**src/rtl/pipe_pkg.sv**
```systemverilog
// Shared constants and the scoreboard entry type for the pipeline hazard unit.
package pipe_pkg;

    localparam int unsigned REG_W    = 5;
    localparam int unsigned ZERO_REG = 31;
    localparam int unsigned FWD_RF   = 0;

    typedef struct packed {
        logic             valid;
        logic             wr;
        logic             ld;
        logic [REG_W-1:0] rd;
    } track_entry_t;

endpackage

```
**src/rtl/hazard_match.sv**
```systemverilog
// Matches one ID source register against the in-flight scoreboard; youngest producer wins.
module hazard_match
    import pipe_pkg::*;
#(
    parameter int unsigned NSTAGES    = 3,
    parameter int unsigned LOAD_STAGE = 2,
    parameter int unsigned ZERO_IDX   = ZERO_REG,
    parameter int unsigned FWD_W      = $clog2(NSTAGES + 1)
) (
    input  logic [REG_W-1:0] src,
    input  logic             used,
    input  track_entry_t     entries [NSTAGES],
    output logic [FWD_W-1:0] fwd,
    output logic             load_use
);

    logic             hit;
    logic             hit_ld;
    logic [FWD_W-1:0] hit_stage;

    // Scan oldest to youngest so the last assignment is the youngest producer.
    always_comb begin
        hit       = 1'b0;
        hit_ld    = 1'b0;
        hit_stage = '0;
        for (int k = int'(NSTAGES) - 1; k >= 0; k--) begin
            if (entries[k].valid && entries[k].wr && (entries[k].rd == src)) begin
                hit       = 1'b1;
                hit_ld    = entries[k].ld;
                hit_stage = FWD_W'(k + 1);
            end
        end
        if (!used || (src == REG_W'(ZERO_IDX))) begin
            hit = 1'b0;
        end
        load_use = hit && hit_ld && (hit_stage < FWD_W'(LOAD_STAGE));
        fwd      = (hit && !load_use) ? hit_stage : FWD_W'(FWD_RF);
    end

endmodule

```
**src/rtl/pipe_hazard_unit.sv**
```systemverilog
// Hazard/forwarding controller beside ID: scoreboard of in-flight writers, forward selects, load-use stalls.
// Optional HAZARD_PERF_EN adds saturating stall/flush performance counters.
module pipe_hazard_unit
    import pipe_pkg::*;
#(
    parameter int unsigned NSTAGES    = 3,
    parameter int unsigned LOAD_STAGE = 2,
    parameter int unsigned FWD_W      = $clog2(NSTAGES + 1)
) (
    input  logic               clk,
    input  logic               reset,
    input  logic               id_valid,
    input  logic [REG_W-1:0]   id_rs1,
    input  logic               id_rs1_used,
    input  logic [REG_W-1:0]   id_rs2,
    input  logic               id_rs2_used,
    input  logic [REG_W-1:0]   id_rd,
    input  logic               id_regwrite,
    input  logic               id_is_load,
    input  logic               flush,
    input  logic               mem_stall,
    output logic               issue,
    output logic               id_stall,
    output logic [FWD_W-1:0]   fwd_a,
    output logic [FWD_W-1:0]   fwd_b,
`ifdef HAZARD_PERF_EN
    output logic [31:0]        perf_stall_cycles,
    output logic [31:0]        perf_flushes,
`endif
    output logic [NSTAGES-1:0] stage_valid
);

    track_entry_t     sb [NSTAGES];
    track_entry_t     new_entry;
    logic [FWD_W-1:0] fwd_a_raw;
    logic [FWD_W-1:0] fwd_b_raw;
    logic             haz_a;
    logic             haz_b;
    logic             hazard;

    hazard_match #(
        .NSTAGES(NSTAGES), .LOAD_STAGE(LOAD_STAGE), .ZERO_IDX(ZERO_REG), .FWD_W(FWD_W)
    ) u_match_a (
        .src(id_rs1), .used(id_rs1_used), .entries(sb), .fwd(fwd_a_raw), .load_use(haz_a)
    );

    hazard_match #(
        .NSTAGES(NSTAGES), .LOAD_STAGE(LOAD_STAGE), .ZERO_IDX(ZERO_REG), .FWD_W(FWD_W)
    ) u_match_b (
        .src(id_rs2), .used(id_rs2_used), .entries(sb), .fwd(fwd_b_raw), .load_use(haz_b)
    );

    // All control outputs are forced inactive while reset is held low.
    assign hazard   = haz_a | haz_b;
    assign issue    = reset & id_valid & ~flush & ~hazard & ~mem_stall;
    assign id_stall = reset & (mem_stall | (hazard & id_valid & ~flush));
    assign fwd_a    = reset ? fwd_a_raw : '0;
    assign fwd_b    = reset ? fwd_b_raw : '0;

    always_comb begin
        new_entry = '0;
        if (issue) begin
            new_entry.valid = 1'b1;
            new_entry.wr    = id_regwrite;
            new_entry.ld    = id_is_load;
            new_entry.rd    = id_rd;
        end
    end

    // Scoreboard shift register; a frozen pipeline holds every entry.
    always_ff @(posedge clk or negedge reset) begin
        if (!reset) begin
            for (int k = 0; k < int'(NSTAGES); k++) begin
                sb[k] <= '0;
            end
        end else if (!mem_stall) begin
            sb[0] <= new_entry;
            for (int k = 1; k < int'(NSTAGES); k++) begin
                sb[k] <= sb[k-1];
            end
        end
    end

    always_comb begin
        stage_valid = '0;
        for (int k = 0; k < int'(NSTAGES); k++) begin
            stage_valid[k] = sb[k].valid;
        end
    end

`ifdef HAZARD_PERF_EN
    logic stall_evt;
    logic flush_evt;

    assign stall_evt = hazard & ~issue & ~mem_stall;
    assign flush_evt = flush & id_valid;

    always_ff @(posedge clk or negedge reset) begin
        if (!reset) begin
            perf_stall_cycles <= '0;
            perf_flushes      <= '0;
        end else begin
            if (stall_evt && (perf_stall_cycles != 32'hFFFF_FFFF)) begin
                perf_stall_cycles <= perf_stall_cycles + 32'd1;
            end
            if (flush_evt && (perf_flushes != 32'hFFFF_FFFF)) begin
                perf_flushes <= perf_flushes + 32'd1;
            end
        end
    end
`endif

endmodule
```
**config.mk**
```make
export PLATFORM = asap7
export DESIGN_NAME = pipe_hazard_unit
export DESIGN_NICKNAME = d
export VERILOG_FILES = /design/src/rtl/pipe_pkg.sv /design/src/rtl/hazard_match.sv /design/src/rtl/pipe_hazard_unit.sv
export SDC_FILE = /design/constraint.sdc
export NUM_CORES = 1
export LEC_CHECK = 0
export ABC_AREA = 0
export ABC_CLOCK_PERIOD_IN_PS = 220
export BUFFER_PORTS_ARGS = -buffer_cell BUFx2_ASAP7_75t_R
export CAP_MARGIN = 5
export CORE_ASPECT_RATIO = 2
export CORE_MARGIN = 1.5
export CORE_UTILIZATION = 40
export CORNER = BC
export DETAILED_ROUTE_END_ITERATION = 16
export GPL_TIMING_DRIVEN = 0
export SLEW_MARGIN = 20
export SYNTH_ARGS = -nofsm -noshare
export SYNTH_HDL_FRONTEND = slang
export SYNTH_SLANG_ARGS = --single-unit
```
**constraint.sdc**
```tcl
# times in ps, capacitances in fF
create_clock -name clk -period 220 [get_ports clk]
set_input_delay 22 -clock clk [delete_from_list [all_inputs] [get_ports clk]]
set_output_delay 22 -clock clk [all_outputs]
set_load 5 [all_outputs]
```
== Word-level counts from Yosys, hierarchy flattened ==
Index checks and enable logic that the tools add are counted.

* Order comparisons: 2
* Equal/unequal tests: 8
* Mux-type cells: 25
* Bitwise gates (word level): 12
* Reduce and logical (&&, ||, !) cells: 21

{| class="wikitable"
|+ Operators by type and width
! kind !! count
|-
| 5-bit equality test || 6
|-
| 2-bit 2-to-1 mux || 10
|-
| 1-bit logical AND || 15
|-
| 1-bit 2-to-1 mux || 14
|-
| 5-bit equality test (second input constant) || 2
|-
| 8-bit 2-to-1 mux || 1
|-
| 1-bit AND || 7
|-
| 1-bit logical NOT || 4
|-
| 2-bit less-than comparator (second input constant) || 2
|-
| 1-bit NOT || 3
|-
| 1-bit logical OR || 2
|-
| 1-bit OR || 2
|}

* Register bits after elaboration: 24
* Input port bits: 24
* Output and inout bits: 9
* Word-level logic and storage cells: 80

== Depth between registers and ports, before layout ==
Gate-level depths: netlist (run 1).

* Depth after elaboration: 13
* Gate-level depth with buffers: 6
* Depth with buffers taken out: 5

== Cells and area by module ==
From an unflattened synthesis (run 1), not the netlist that was laid out.

* Cells, all modules: 173
* Area total of the unflattened synthesis: 24.611 µm²

{| class="wikitable"
|+ Modules (own cells, without submodules)
! module !! instances !! cells each !! area an instance (µm²) !! sequential area each (µm²)
|-
| pipe_hazard_unit || 1 || 109 || 15.980 || 9.098
|-
| hazard_match || 2 || 32 || 4.316 || 0.000
|}

== Least setup slack after synthesis (run 1) ==
No wires, ideal clock.

* Path kind: register -> output
* Start point: register sb[16] in the netlist's numbering
* End point: output issue
* Arrival: 194.2 ps
* Data required time: 198.0 ps
* Setup slack: 3.8 ps
* Cell stages (with the launch flop): 7
* Buffers on the path: 1
* Cells stage by stage: DFFASRHQNx1 XNOR2x1 OR4x1 OR4x1 OA33x2 BUFx6f AND2x2

* Word-level cells in the longest chain between the ends: 10
* Elaborated cells between the ends (all ways): 22
* Those cells by class: order compare (2); eq/ne (2); mux (8); bitwise (4); reduce/logical (6)

{| class="wikitable"
|+ RTL lines
! what !! line !! RTL
|-
| start: declaration || pipe_hazard_unit.sv:33 || <nowiki>track_entry_t sb [NSTAGES];</nowiki>
|-
| start signal: indexed assignment || pipe_hazard_unit.sv:79 || <nowiki>sb[k] <= sb[k-1];</nowiki>
|-
| parallel branches: the longest is 6 deep, another holds 2-bit less-than comparator || -- ||
|-
| 1-bit OR (*) || pipe_hazard_unit.sv:54 || <nowiki>assign hazard = haz_a | haz_b;</nowiki>
|-
| 1-bit NOT (*) || pipe_hazard_unit.sv:55 || <nowiki>assign issue = reset & id_valid & ~flush & ~hazard & ~mem_stall;</nowiki>
|-
| 1-bit AND (*) (2 in a row) || pipe_hazard_unit.sv:55 ||
|-
| end: declaration || pipe_hazard_unit.sv:22 || <nowiki>output logic issue,</nowiki>
|}

Every way passes the cells marked *.

== Worst setup path after layout (run 1) ==
* Start point: register sb[19] in the netlist's numbering
* End point: output id_stall

* Word-level cells in the longest chain between the ends: 11
* Elaborated cells between the ends (all ways): 23
* Those cells by class: order compare (2); eq/ne (2); mux (8); bitwise (5); reduce/logical (6)

{| class="wikitable"
|+ RTL lines
! what !! line !! RTL
|-
| parallel branches: the longest is 6 deep, another holds 2-bit less-than comparator || -- ||
|-
| 1-bit OR (*) || pipe_hazard_unit.sv:54 ||
|-
| 1-bit AND (*) (2 in a row) || pipe_hazard_unit.sv:56 || <nowiki>assign id_stall = reset & (mem_stall | (hazard & id_valid & ~flush));</nowiki>
|-
| 1-bit OR (*) || pipe_hazard_unit.sv:56 ||
|-
| 1-bit AND (*) || pipe_hazard_unit.sv:56 ||
|-
| end: declaration || pipe_hazard_unit.sv:23 || <nowiki>output logic id_stall,</nowiki>
|}

Marks and branches as above.

==> flow_summary.toml, run 1 <==
[clock_network]
root_buffer = "BUFx2"
htreeDepth = 1
clkTransAtPathRegs_ps = 26
cts_sinks = 22
cts_made_buffers = 3
clk_latency_ps = 34
clk_path_buf_depth = 2
cts_tree = "built"

[floorplanning]
fp.dieH_um = 13.47
pin_count = 33
start_util_pct = 41.26
core-area_um2 = 53.19
num_rows = 38
fp.dieW_um = 8.237
dieArea_um2 = 111.0

[critical_path]
reg2reg_to = "sb[19]$_DFFE_PN0N_"
cp.required_ps = 198
endpoint_kind = "output port"
critPathArrivalTime_ps = 236
rrSetupSlack_ps = 0.9
critPathKind = "register to output port"
start_kind = "register"
timing.critical_path.fanout_max = 6
r2r_cells = 7
rr_startpoint = "sb[19]$_DFFE_PN0N_"

[sta]
min_period_ps = 257.8
setup_ws_ps = -37.78
hold_viol_final = 0
worstMarginPinSlew_ps = 82.73
drv_slew = 0
fin_skew_ps = 2.440
fmax_mhz = 3879
timing.slew.headroom_pct = 74.15
finalCritPeriodShare_pct = 117.2
rsz0062_at_grt = "yes"
setup_viol = 6

[power_and_ir_drop]
intPower_w = 0.0002120
p_per_area_mw_per_mm2 = 10730
sequentialPowerShare_pct = 42.3
p_clk_share_pct = 19.2
p_leak_nw = 17.53
switching_share_pct = 34.08
ir_drop_v = 0.004136
p_sw_w = 0.0001096
combPwrFrac_pct = 38.5

[place]
numPortBuffers = 32
place_inst = 278
place_hpwl_um = 401
gp_congestion = 0.5311

[final_layout]
instances_no_fill = 304
antenna_cells = 0
nets = 254
drive_gt1_share_pct = 49.12
fin_util_pct = 56.33
area_delta_synth_final_pct = 36.54

[logic_synthesis]
synth.avg_cell_area_um2 = 0.1473
yosys-top-cells-area = "DFFASRHQNx1, XOR2x2, NAND2x1, OA21x2, AO32x1"
syn_area_um2 = 21.94
syn_inst = 149
yosysSeqAreaShare_pct = 38.01
synth_top_cell_area_share_pct = 38.01
synth-seq-cells = 22
yosysWarnings = 1
synth_largest_area_cell = "DFFASRHQNx1"
ys_types = 26

[detailed_routing]
wl_um = 498
dr.pass1.iters = 4
vias = 1591
drc = 0
detail_route.vias_per_cell = 5.234
wl_per_cell_um = 1.638
ant_nets = 0
drt_iter0_markers = 51

[outcome]
violations = "negative setup slack"
status = "finished, violations left"

[global_routing]
grt_pass1_wl_um = 805
grt_overflow_total = 0
grt_max_degree = 27
grt_usage_pct = 5.592
grt_pass1_vias = 1644

[run]
maxCapViolCount = 0

[worst_hold_path]
holdCritPathClass = "primary input to async pin"
-- sequential cells by signal, indices dropped and copies added (netlist names) --
name and cells:
sb 19, stage_valid 3
-- Yosys cell counts --
| cell | count |
|---|---|
| DFFASRHQNx1 | 22 |
| XOR2x2 | 19 |
| INVx1 | 15 |
| NAND2x1 | 14 |
| OA21x2 | 10 |
| AND2x2 | 7 |
| AND3x1 | 7 |
| AO32x1 | 7 |
| AND4x1 | 6 |
| AOI21x1 | 6 |
| BUFx2 | 6 |
| XNOR2x2 | 5 |
| NOR2x1 | 4 |
| OA211x2 | 4 |
| XNOR2x1 | 4 |
| OR4x1 | 3 |
| AND5x1 | 1 |
| AO22x1 | 1 |
| AOI211x1 | 1 |
| BUFx6f | 1 |
| NAND3x1 | 1 |
| OA33x2 | 1 |
| OAI22x1 | 1 |
| OR2x2 | 1 |
| OR3x1 | 1 |
| TIEHIx1 | 1 |
-- cells by family after synthesis --
family / Yosys count / synth area share (%)
simple gates: 45 / 19.00
compound gates: 31 / 16.41
xor+xnor: 28 / 20.73
flops: 22 / 38.01
buf+inv: 22 / 5.648
other cells: 1 / 0.1993
-- layout by cell type (no fill, tap or decap) --
| cell type | synthesis | routed |
|---|---|---|
| OA21x2 | 10 | 10 |
| XOR2x2 | 19 | 19 |
| DFFASRHQNx1 | 22 | 22 |
| INVx1 | 15 | 15 |
| OR2x2 | 1 | 1 |
| NOR2x1 | 4 | 4 |
| AND3x1 | 7 | 7 |
| NAND3x1 | 1 | 1 |
| NAND2x1 | 14 | 14 |
| AND2x4 | 0 | 1 |
| AND2x2 | 7 | 6 |
| AO32x1 | 7 | 7 |
| OAI22x1 | 1 | 1 |
| BUFx2 | 6 | 43 |
| OA33x2 | 1 | 1 |
| BUFx3 | 0 | 16 |
| OR4x1 | 3 | 3 |
| AND5x1 | 1 | 1 |
| OA211x2 | 4 | 4 |
| XNOR2x1 | 4 | 4 |
| AO22x1 | 1 | 1 |
| OR3x1 | 1 | 1 |
| TIEHIx1 | 1 | 22 |
| AND4x1 | 6 | 6 |
| BUFx6f | 1 | 6 |
| AOI21x1 | 6 | 6 |
| AOI211x1 | 1 | 1 |
| XNOR2x2 | 5 | 5 |
-- what timing repair did --
item / in CTS / in global routing
hold endpoints to repair: 29 / 0
hold buffers: 8 / 0
gates resized for setup: 16 / 2
setup buffers: 11 / 5
pin swaps: 10 / 7
setup endpoints to repair: 6 / 6
-- through the flow --
step,hold slack (ps),worst slack (ps),power [W],setup TNS [ps],area (um^2)
floorplan,5.097,3.774,0.0002230,0,22.86
global placement,35.28,-19.97,0.0002510,-42.85,27.41
detailed placement,35.88,-20.40,0.0002529,-44.62,27.41
CTS,6.967,-39.71,0.0003202,-160.6,29.41
global route,7.847,-42.69,0.0003327,-184.9,29.96
finish,5.888,-37.78,0.0003216,-154.3,29.96
-- power by group through the flow --
stage	Combinational (W)	Clock, W	Sequential (W)
final	0.000124	0.0000619	0.000136
after global placement	0.000109	0	0.000142
after global routing	0.000129	0.0000662	0.000137
after CTS	0.000121	0.0000620	0.000137
after floorplan	0.0000833	0	0.000140
after detailed placement	0.000111	0	0.000142
-- critical path, cell delays in order, from the launching register on --
cell and delay (ps):
DFFASRHQNx1 51, XNOR2x1 19, OR4x1 27, OR4x1 30, OA33x2 39, OAI22x1 13, BUFx3 20
-- how the worst max path moves through the flow --
stage,start,end,slack (ps),depth (start not counted)
floorplan,sb[16]$_DFFE_PN0N_,issue,4,6
global placement,sb[16]$_DFFE_PN0N_,issue,-20,7
detailed placement,sb[16]$_DFFE_PN0N_,issue,-20,7
CTS,sb[19]$_DFFE_PN0N_,issue,-40,6
global route,sb[19]$_DFFE_PN0N_,id_stall,-43,6
finish,sb[19]$_DFFE_PN0N_,id_stall,-38,6
-- final cells by class --
cell class | count | area (um^2)
clock buffer | 3 | 0.2187
inverter | 15 | 0.6561
tie | 22 | 0.9623
timing repair buffer | 56 | 4.753
fill | 285 | 23.23
multi-input combinational | 104 | 12.38
sequential | 22 | 8.340
tap | 76 | 2.216
buffer | 6 | 0.4374
-- routing by layer --
metal | track usage [%] | vias up | part of all wire (%) | wire (um)
M3 | 13.18 | 87 | 55 | 276
M5 | 1.167 | 0 | 1.2 | 6
M2 | 10.90 | 859 | 36 | 177
M6 | 0 | 0 | 0 | 0
M1 | - | 638 | - | -
M4 | 1.404 | 7 | 7.6 | 38
M7 | 0 | - | 0 | 0
(Power assumes the default switching activity.)
==> run 2: changes to the inputs <==
--- a/config.mk
+++ b/config.mk
@@ -7,7 +7,7 @@
 export LEC_CHECK = 0
 export ABC_AREA = 0
 export ABC_CLOCK_PERIOD_IN_PS = 220
-export BUFFER_PORTS_ARGS = -buffer_cell BUFx2_ASAP7_75t_R
+export BUFFER_PORTS_ARGS = -buffer_cell BUFx4_ASAP7_75t_R
 export CAP_MARGIN = 5
 export CORE_ASPECT_RATIO = 2
 export CORE_MARGIN = 1.5
@@ -15,6 +15,7 @@
 export CORNER = BC
 export DETAILED_ROUTE_END_ITERATION = 16
 export GPL_TIMING_DRIVEN = 0
+export MAX_ROUTING_LAYER = M5
 export SLEW_MARGIN = 20
 export SYNTH_ARGS = -nofsm -noshare
 export SYNTH_HDL_FRONTEND = slang
==> run 2 against run 1 <==
The run still ends with negative setup slack unresolved; clock skew up 0.34 ps; sequential power about the same; register-to-register slack better by 11 ps; critical endpoint unchanged; largest cell class unchanged; largest power group unchanged; highest routed layer unchanged.
==> flow_summary.toml, run 2 (synthesized netlist as in run 1, its figures left out) <==
[final_layout]
nets = 250
antenna_cells = 0
final_cell_mix = "BUFx4, DFFASRHQNx1, TIEHIx1"
drive_gt1_share_pct = 48.89
largest_reg_flops = 19
instances_no_fill = 301
area_delta_synth_final_pct = 39.60
fillCellCount = 295
final_common_cell = "BUFx4"
top_register = "sb"

[place]
gp_congestion = 0.5763
place_worst_setup_slack_ps = -22.45
numPortBuffers = 32
place_hpwl_um = 407.5
place_inst = 278

[floorplanning]
fp.dieW_um = 8.237
pin_count = 33
start_util_pct = 41.26
num_rows = 38
dieArea_um2 = 111.0
core-area_um2 = 53.19
fp.dieH_um = 13.47

[sta]
fmax_mhz = 3870
timing.slew.headroom_pct = 78.98
setup_ws_ps = -38.43
hold_viol_final = 0
fin_skew_ps = 2.778
fin_worst_hold_slack_ps = 2.790
rsz0062_at_grt = "yes"
drv_slew = 0
finalCritPeriodShare_pct = 117.5
setup_viol = 6
worstMarginPinSlew_ps = 67.27
min_period_ps = 258.4

[clock_network]
clk_path_buf_depth = 2
cts_tree = "built"
cts_made_buffers = 3
clk_latency_ps = 36
htreeDepth = 1
cts_sinks = 22
root_buffer = "BUFx2"
clkTransAtPathRegs_ps = 27

[power_and_ir_drop]
p_leak_nw = 18.13
ir_drop_v = 0.004680
p_per_area_mw_per_mm2 = 11470

[critical_path]
critPathKind = "register to output port"
cp_slowest_cell = "DFFASRHQNx1"
rrSetupSlack_ps = 12
reg2reg_to = "sb[19]$_DFFE_PN0N_"
cp.required_ps = 198
timing.critical_path.fanout_max = 7
start_kind = "register"
cpMostUsedCell = "OR4x1"
slowest_delay_ps = 51
r2r_cells = 6
critPathArrivalTime_ps = 236
rr_startpoint = "sb[16]$_DFFE_PN0N_"
crit_chain = "XNOR2x1 -> OR4x1 -> OR4x1 -> OA33x2 -> OAI22x1 -> BUFx6f"
endpoint_kind = "output port"

[detailed_routing]
vias = 1601
dr.max_layer_used = "M5"
m4_length_um = 45
dr.pass1.iters = 2
detail_route.vias_per_cell = 5.319
ant_nets = 0
wl_per_cell_um = 1.635
wl_um = 492
wl_m2_um = 165
route.m3.wl_um = 270
drt_iter0_markers = 36
drc = 0

[outcome]
status = "finished, violations left"
violations = "negative setup slack"

[run]
maxCapViolCount = 0

[worst_hold_path]
min-delay-start = "id_rd[1]"
hold_path_depth = 2
holdCritPathClass = "primary input to register"
holdPathEnd = "sb[17]$_DFFE_PN0N_"

[global_routing]
grt_pass1_vias = 1528
grt_overflow_total = 0
grt_usage_pct = 7.340
grt_max_degree = 27
grt_pass1_wl_um = 782
## run 2: worst max path at each step
| stage | start | endpoint | slack [ps] | cells past startpoint |
|---|---|---|---|---|
| floorplan | sb[16]$_DFFE_PN0N_ | issue | 4 | 6 |
| global placement | sb[16]$_DFFE_PN0N_ | issue | -23 | 7 |
| detailed placement | sb[16]$_DFFE_PN0N_ | issue | -22 | 7 |
| CTS | sb[18]$_DFFE_PN0N_ | id_stall | -40 | 6 |
| global route | sb[19]$_DFFE_PN0N_ | id_stall | -46 | 6 |
| finish | sb[18]$_DFFE_PN0N_ | id_stall | -38 | 6 |
## run 2: cell type report
cell class	instances	area [um^2]	area share, %
Tap cell	76	2.216	7.235
Multi-Input combinational cell	104	12.44	40.60
Tie cell	22	0.9623	3.141
Sequential cell	22	8.340	27.23
Buffer	6	0.4374	1.428
Inverter	15	0.6561	2.142
Timing Repair Buffer	52	5.190	16.94
Clock buffer	4	0.3937	1.285
## run 2: power by group
part           internal, W  switching (W)
logic            0.0000769      0.0000527
registers         0.000122      0.0000136
clock network    0.0000390      0.0000465
total             0.000238       0.000113
## run 2: stage by stage
step / total power, W / setup TNS (ps) / util [%] / instance area [um^2]
after floorplan: 0.0002230 / 0 / - / 22.86
after global placement: 0.0002581 / -51.85 / 53.29 / 28.34
after detailed placement: 0.0002600 / -50.32 / 53.29 / 28.34
after CTS: 0.0003486 / -170.8 / 55.98 / 29.77
after global routing: 0.0003639 / -200.4 / 57.59 / 30.63
final: 0.0003513 / -161.8 / 57.59 / 30.63
## run 2: routing by layer
metal	up-vias	GRT usage, %
M6	0	-
M3	72	12.77
M4	8	1.662
M2	890	10.82
M7	-	-
M5	0	1.824
M1	631	-
## run 2: worst max-delay path, delay by kind of cell, from the launching register on
family	cells	cell delay, ps
simple gates	2	58
compound gates	2	54
flops	1	51
xor+xnor	1	19
buf+inv	1	18
## run 2: what timing repair did
action	4_1_cts	5_1_grt
setup buffers	9	5
endpoints found under the hold margin	22	10
pin swaps	10	2
hold buffers	1	5
setup endpoints to repair	6	6
resized for setup	13	1
==> run 3: changes to the inputs <==
--- a/config.mk
+++ b/config.mk
@@ -13,9 +13,11 @@
 export CORE_MARGIN = 1.5
 export CORE_UTILIZATION = 40
 export CORNER = BC
+export CTS_CLUSTER_DIAMETER = 15
 export DETAILED_ROUTE_END_ITERATION = 16
 export GPL_TIMING_DRIVEN = 0
 export MAX_ROUTING_LAYER = M5
+export SKIP_CTS_REPAIR_TIMING = 1
 export SLEW_MARGIN = 20
 export SYNTH_ARGS = -nofsm -noshare
 export SYNTH_HDL_FRONTEND = slang
==> run 3 against run 2 <==
The run still ends with negative setup slack unresolved; critical path depth did not move; largest power group unchanged; count of clock-buffer cells in the layout did not move; power fell by 0.54%; design area fell by 0.33%; final cell count fell by 0.33%; core utilization fell by 0.19 points; combinational power fell by 3%.
==> flow_summary.toml, run 3 (synthesized netlist as in run 1, its figures left out) <==
[final_layout]
final_cell_mix = "BUFx4, DFFASRHQNx1, TIEHIx1"
final_common_cell = "BUFx4"
fillCellCount = 290
fin_util_pct = 57.40
nets = 249
antenna_cells = 0
top_register = "sb"
drive_gt1_share_pct = 48.66
largest_reg_flops = 19
area_delta_synth_final_pct = 39.14

[sta]
min_period_ps = 263.6
timing.slew.headroom_pct = 78.74
hold_viol_final = 0
fin_skew_ps = 2.566
setup_viol = 6
worstMarginPinSlew_ps = 68.05
setup_ws_ps = -43.56
finalCritPeriodShare_pct = 119.8
fmax_mhz = 3794
rsz0062_at_grt = "yes"
drv_slew = 0
fin_worst_hold_slack_ps = 2.809

[critical_path]
cp.required_ps = 198
timing.critical_path.fanout_max = 7
endpoint_kind = "output port"
rr_startpoint = "sb[16]$_DFFE_PN0N_"
reg2reg_to = "sb[19]$_DFFE_PN0N_"
rrSetupSlack_ps = 7
r2r_cells = 6
critPathKind = "register to output port"
start_kind = "register"
critPathArrivalTime_ps = 242

[global_routing]
grt_overflow_total = 0
m3_usage_pct = 12.34
grt_max_degree = 27
use_m2_pct = 10.62
m4_usage_pct = 1.588
grt.busiest_layer = "M3"
grt_usage_pct = 7.167
grt_pass1_wl_um = 760
grt_pass1_vias = 1478

[place]
place_hpwl_um = 407.5
numPortBuffers = 32
gp_congestion = 0.5763

[power_and_ir_drop]
ir_drop_v = 0.004871
p_per_area_mw_per_mm2 = 11450
p_leak_nw = 18.07

[floorplanning]
core-area_um2 = 53.19
dieArea_um2 = 111.0
fp.dieW_um = 8.237
start_util_pct = 41.26
pin_count = 33
fp.dieH_um = 13.47
num_rows = 38

[clock_network]
clk_latency_ps = 36
clkTransAtPathRegs_ps = 26
clk_path_buf_depth = 2
cts_sinks = 22
htreeDepth = 1
cts_tree = "built"
root_buffer = "BUFx2"
cts_made_buffers = 3

[detailed_routing]
wl_per_cell_um = 1.640
vias = 1572
detail_route.vias_per_cell = 5.240
drc = 0
drt_iter0_markers = 32
wl_um = 492
ant_nets = 0
dr.pass1.iters = 3

[worst_hold_path]
min-delay-start = "id_rd[1]"
holdPathEnd = "sb[17]$_DFFE_PN0N_"
holdCritPathClass = "primary input to register"
hold_path_depth = 2

[run]
maxCapViolCount = 0

[outcome]
violations = "negative setup slack"
status = "finished, violations left"
==> run 3: cell count changes in the layout (fill, tap and decap cells not counted) <==
cell / change
BUFx2: +1
BUFx3: -2
==> run 3: worst max path at each step <==
stage                     depth (start not counted)  endpoint               start  slack [ps]
after floorplan                                   6     issue  sb[16]$_DFFE_PN0N_           4
after global placement                            7     issue  sb[16]$_DFFE_PN0N_         -23
after detailed placement                          7     issue  sb[16]$_DFFE_PN0N_         -22
after CTS                                         7     issue  sb[16]$_DFFE_PN0N_         -67
after global routing                              6  id_stall  sb[19]$_DFFE_PN0N_         -50
final                                             6  id_stall  sb[19]$_DFFE_PN0N_         -44
==> run 3: layout make-up <==
class	count	area, um^2	share of cell area [%]
repair buffers	51	5.088	16.67
inverters	15	0.6561	2.149
clock buffers	4	0.3937	1.289
flip-flops and latches	22	8.340	27.32
tie cells	22	0.9623	3.152
plain buffers	6	0.4374	1.433
well taps	76	2.216	7.259
multi-input cells	104	12.44	40.74
==> run 3: per-stage QoR <==
| step | total power [W] | instance area, um^2 | instances | setup slack [ps] | TNS [ps] |
|---|---|---|---|---|---|
| floorplan | 0.0002230 | 22.86 | 170 | 3.774 | 0 |
| global placement | 0.0002581 | 28.34 | 278 | -23.00 | -51.85 |
| detailed placement | 0.0002600 | 28.34 | 278 | -22.45 | -50.32 |
| CTS | 0.0003432 | 28.74 | 282 | -67.20 | -254.0 |
| global route | 0.0003623 | 30.53 | 300 | -49.52 | -220.1 |
| finish | 0.0003494 | 30.53 | 300 | -43.56 | -186.3 |
==> run 3: per-layer routing <==
layer	share of wire, %	vias up	wire length, um
M1	-	629	-
M2	34	876	168
M3	55	59	273
M4	7.7	8	38
M5	2.4	0	12
M6	0	0	0
M7	0	-	0
==> run 3: power by group <==
part	internal, W	total, W	switching, W
Clock	0.0000390	0.0000856	0.0000465
Combinational	0.0000754	0.000126	0.0000506
Sequential	0.000122	0.000138	0.0000153
Total	0.000237	0.000349	0.000112
==> run 3: critical path: stages, from the launching register on <==
cell,delay (ps)
DFFASRHQNx1,54
XNOR2x1,20
OR4x1,28
OR4x1,30
OA33x2,39
OAI22x1,16
BUFx6f,18
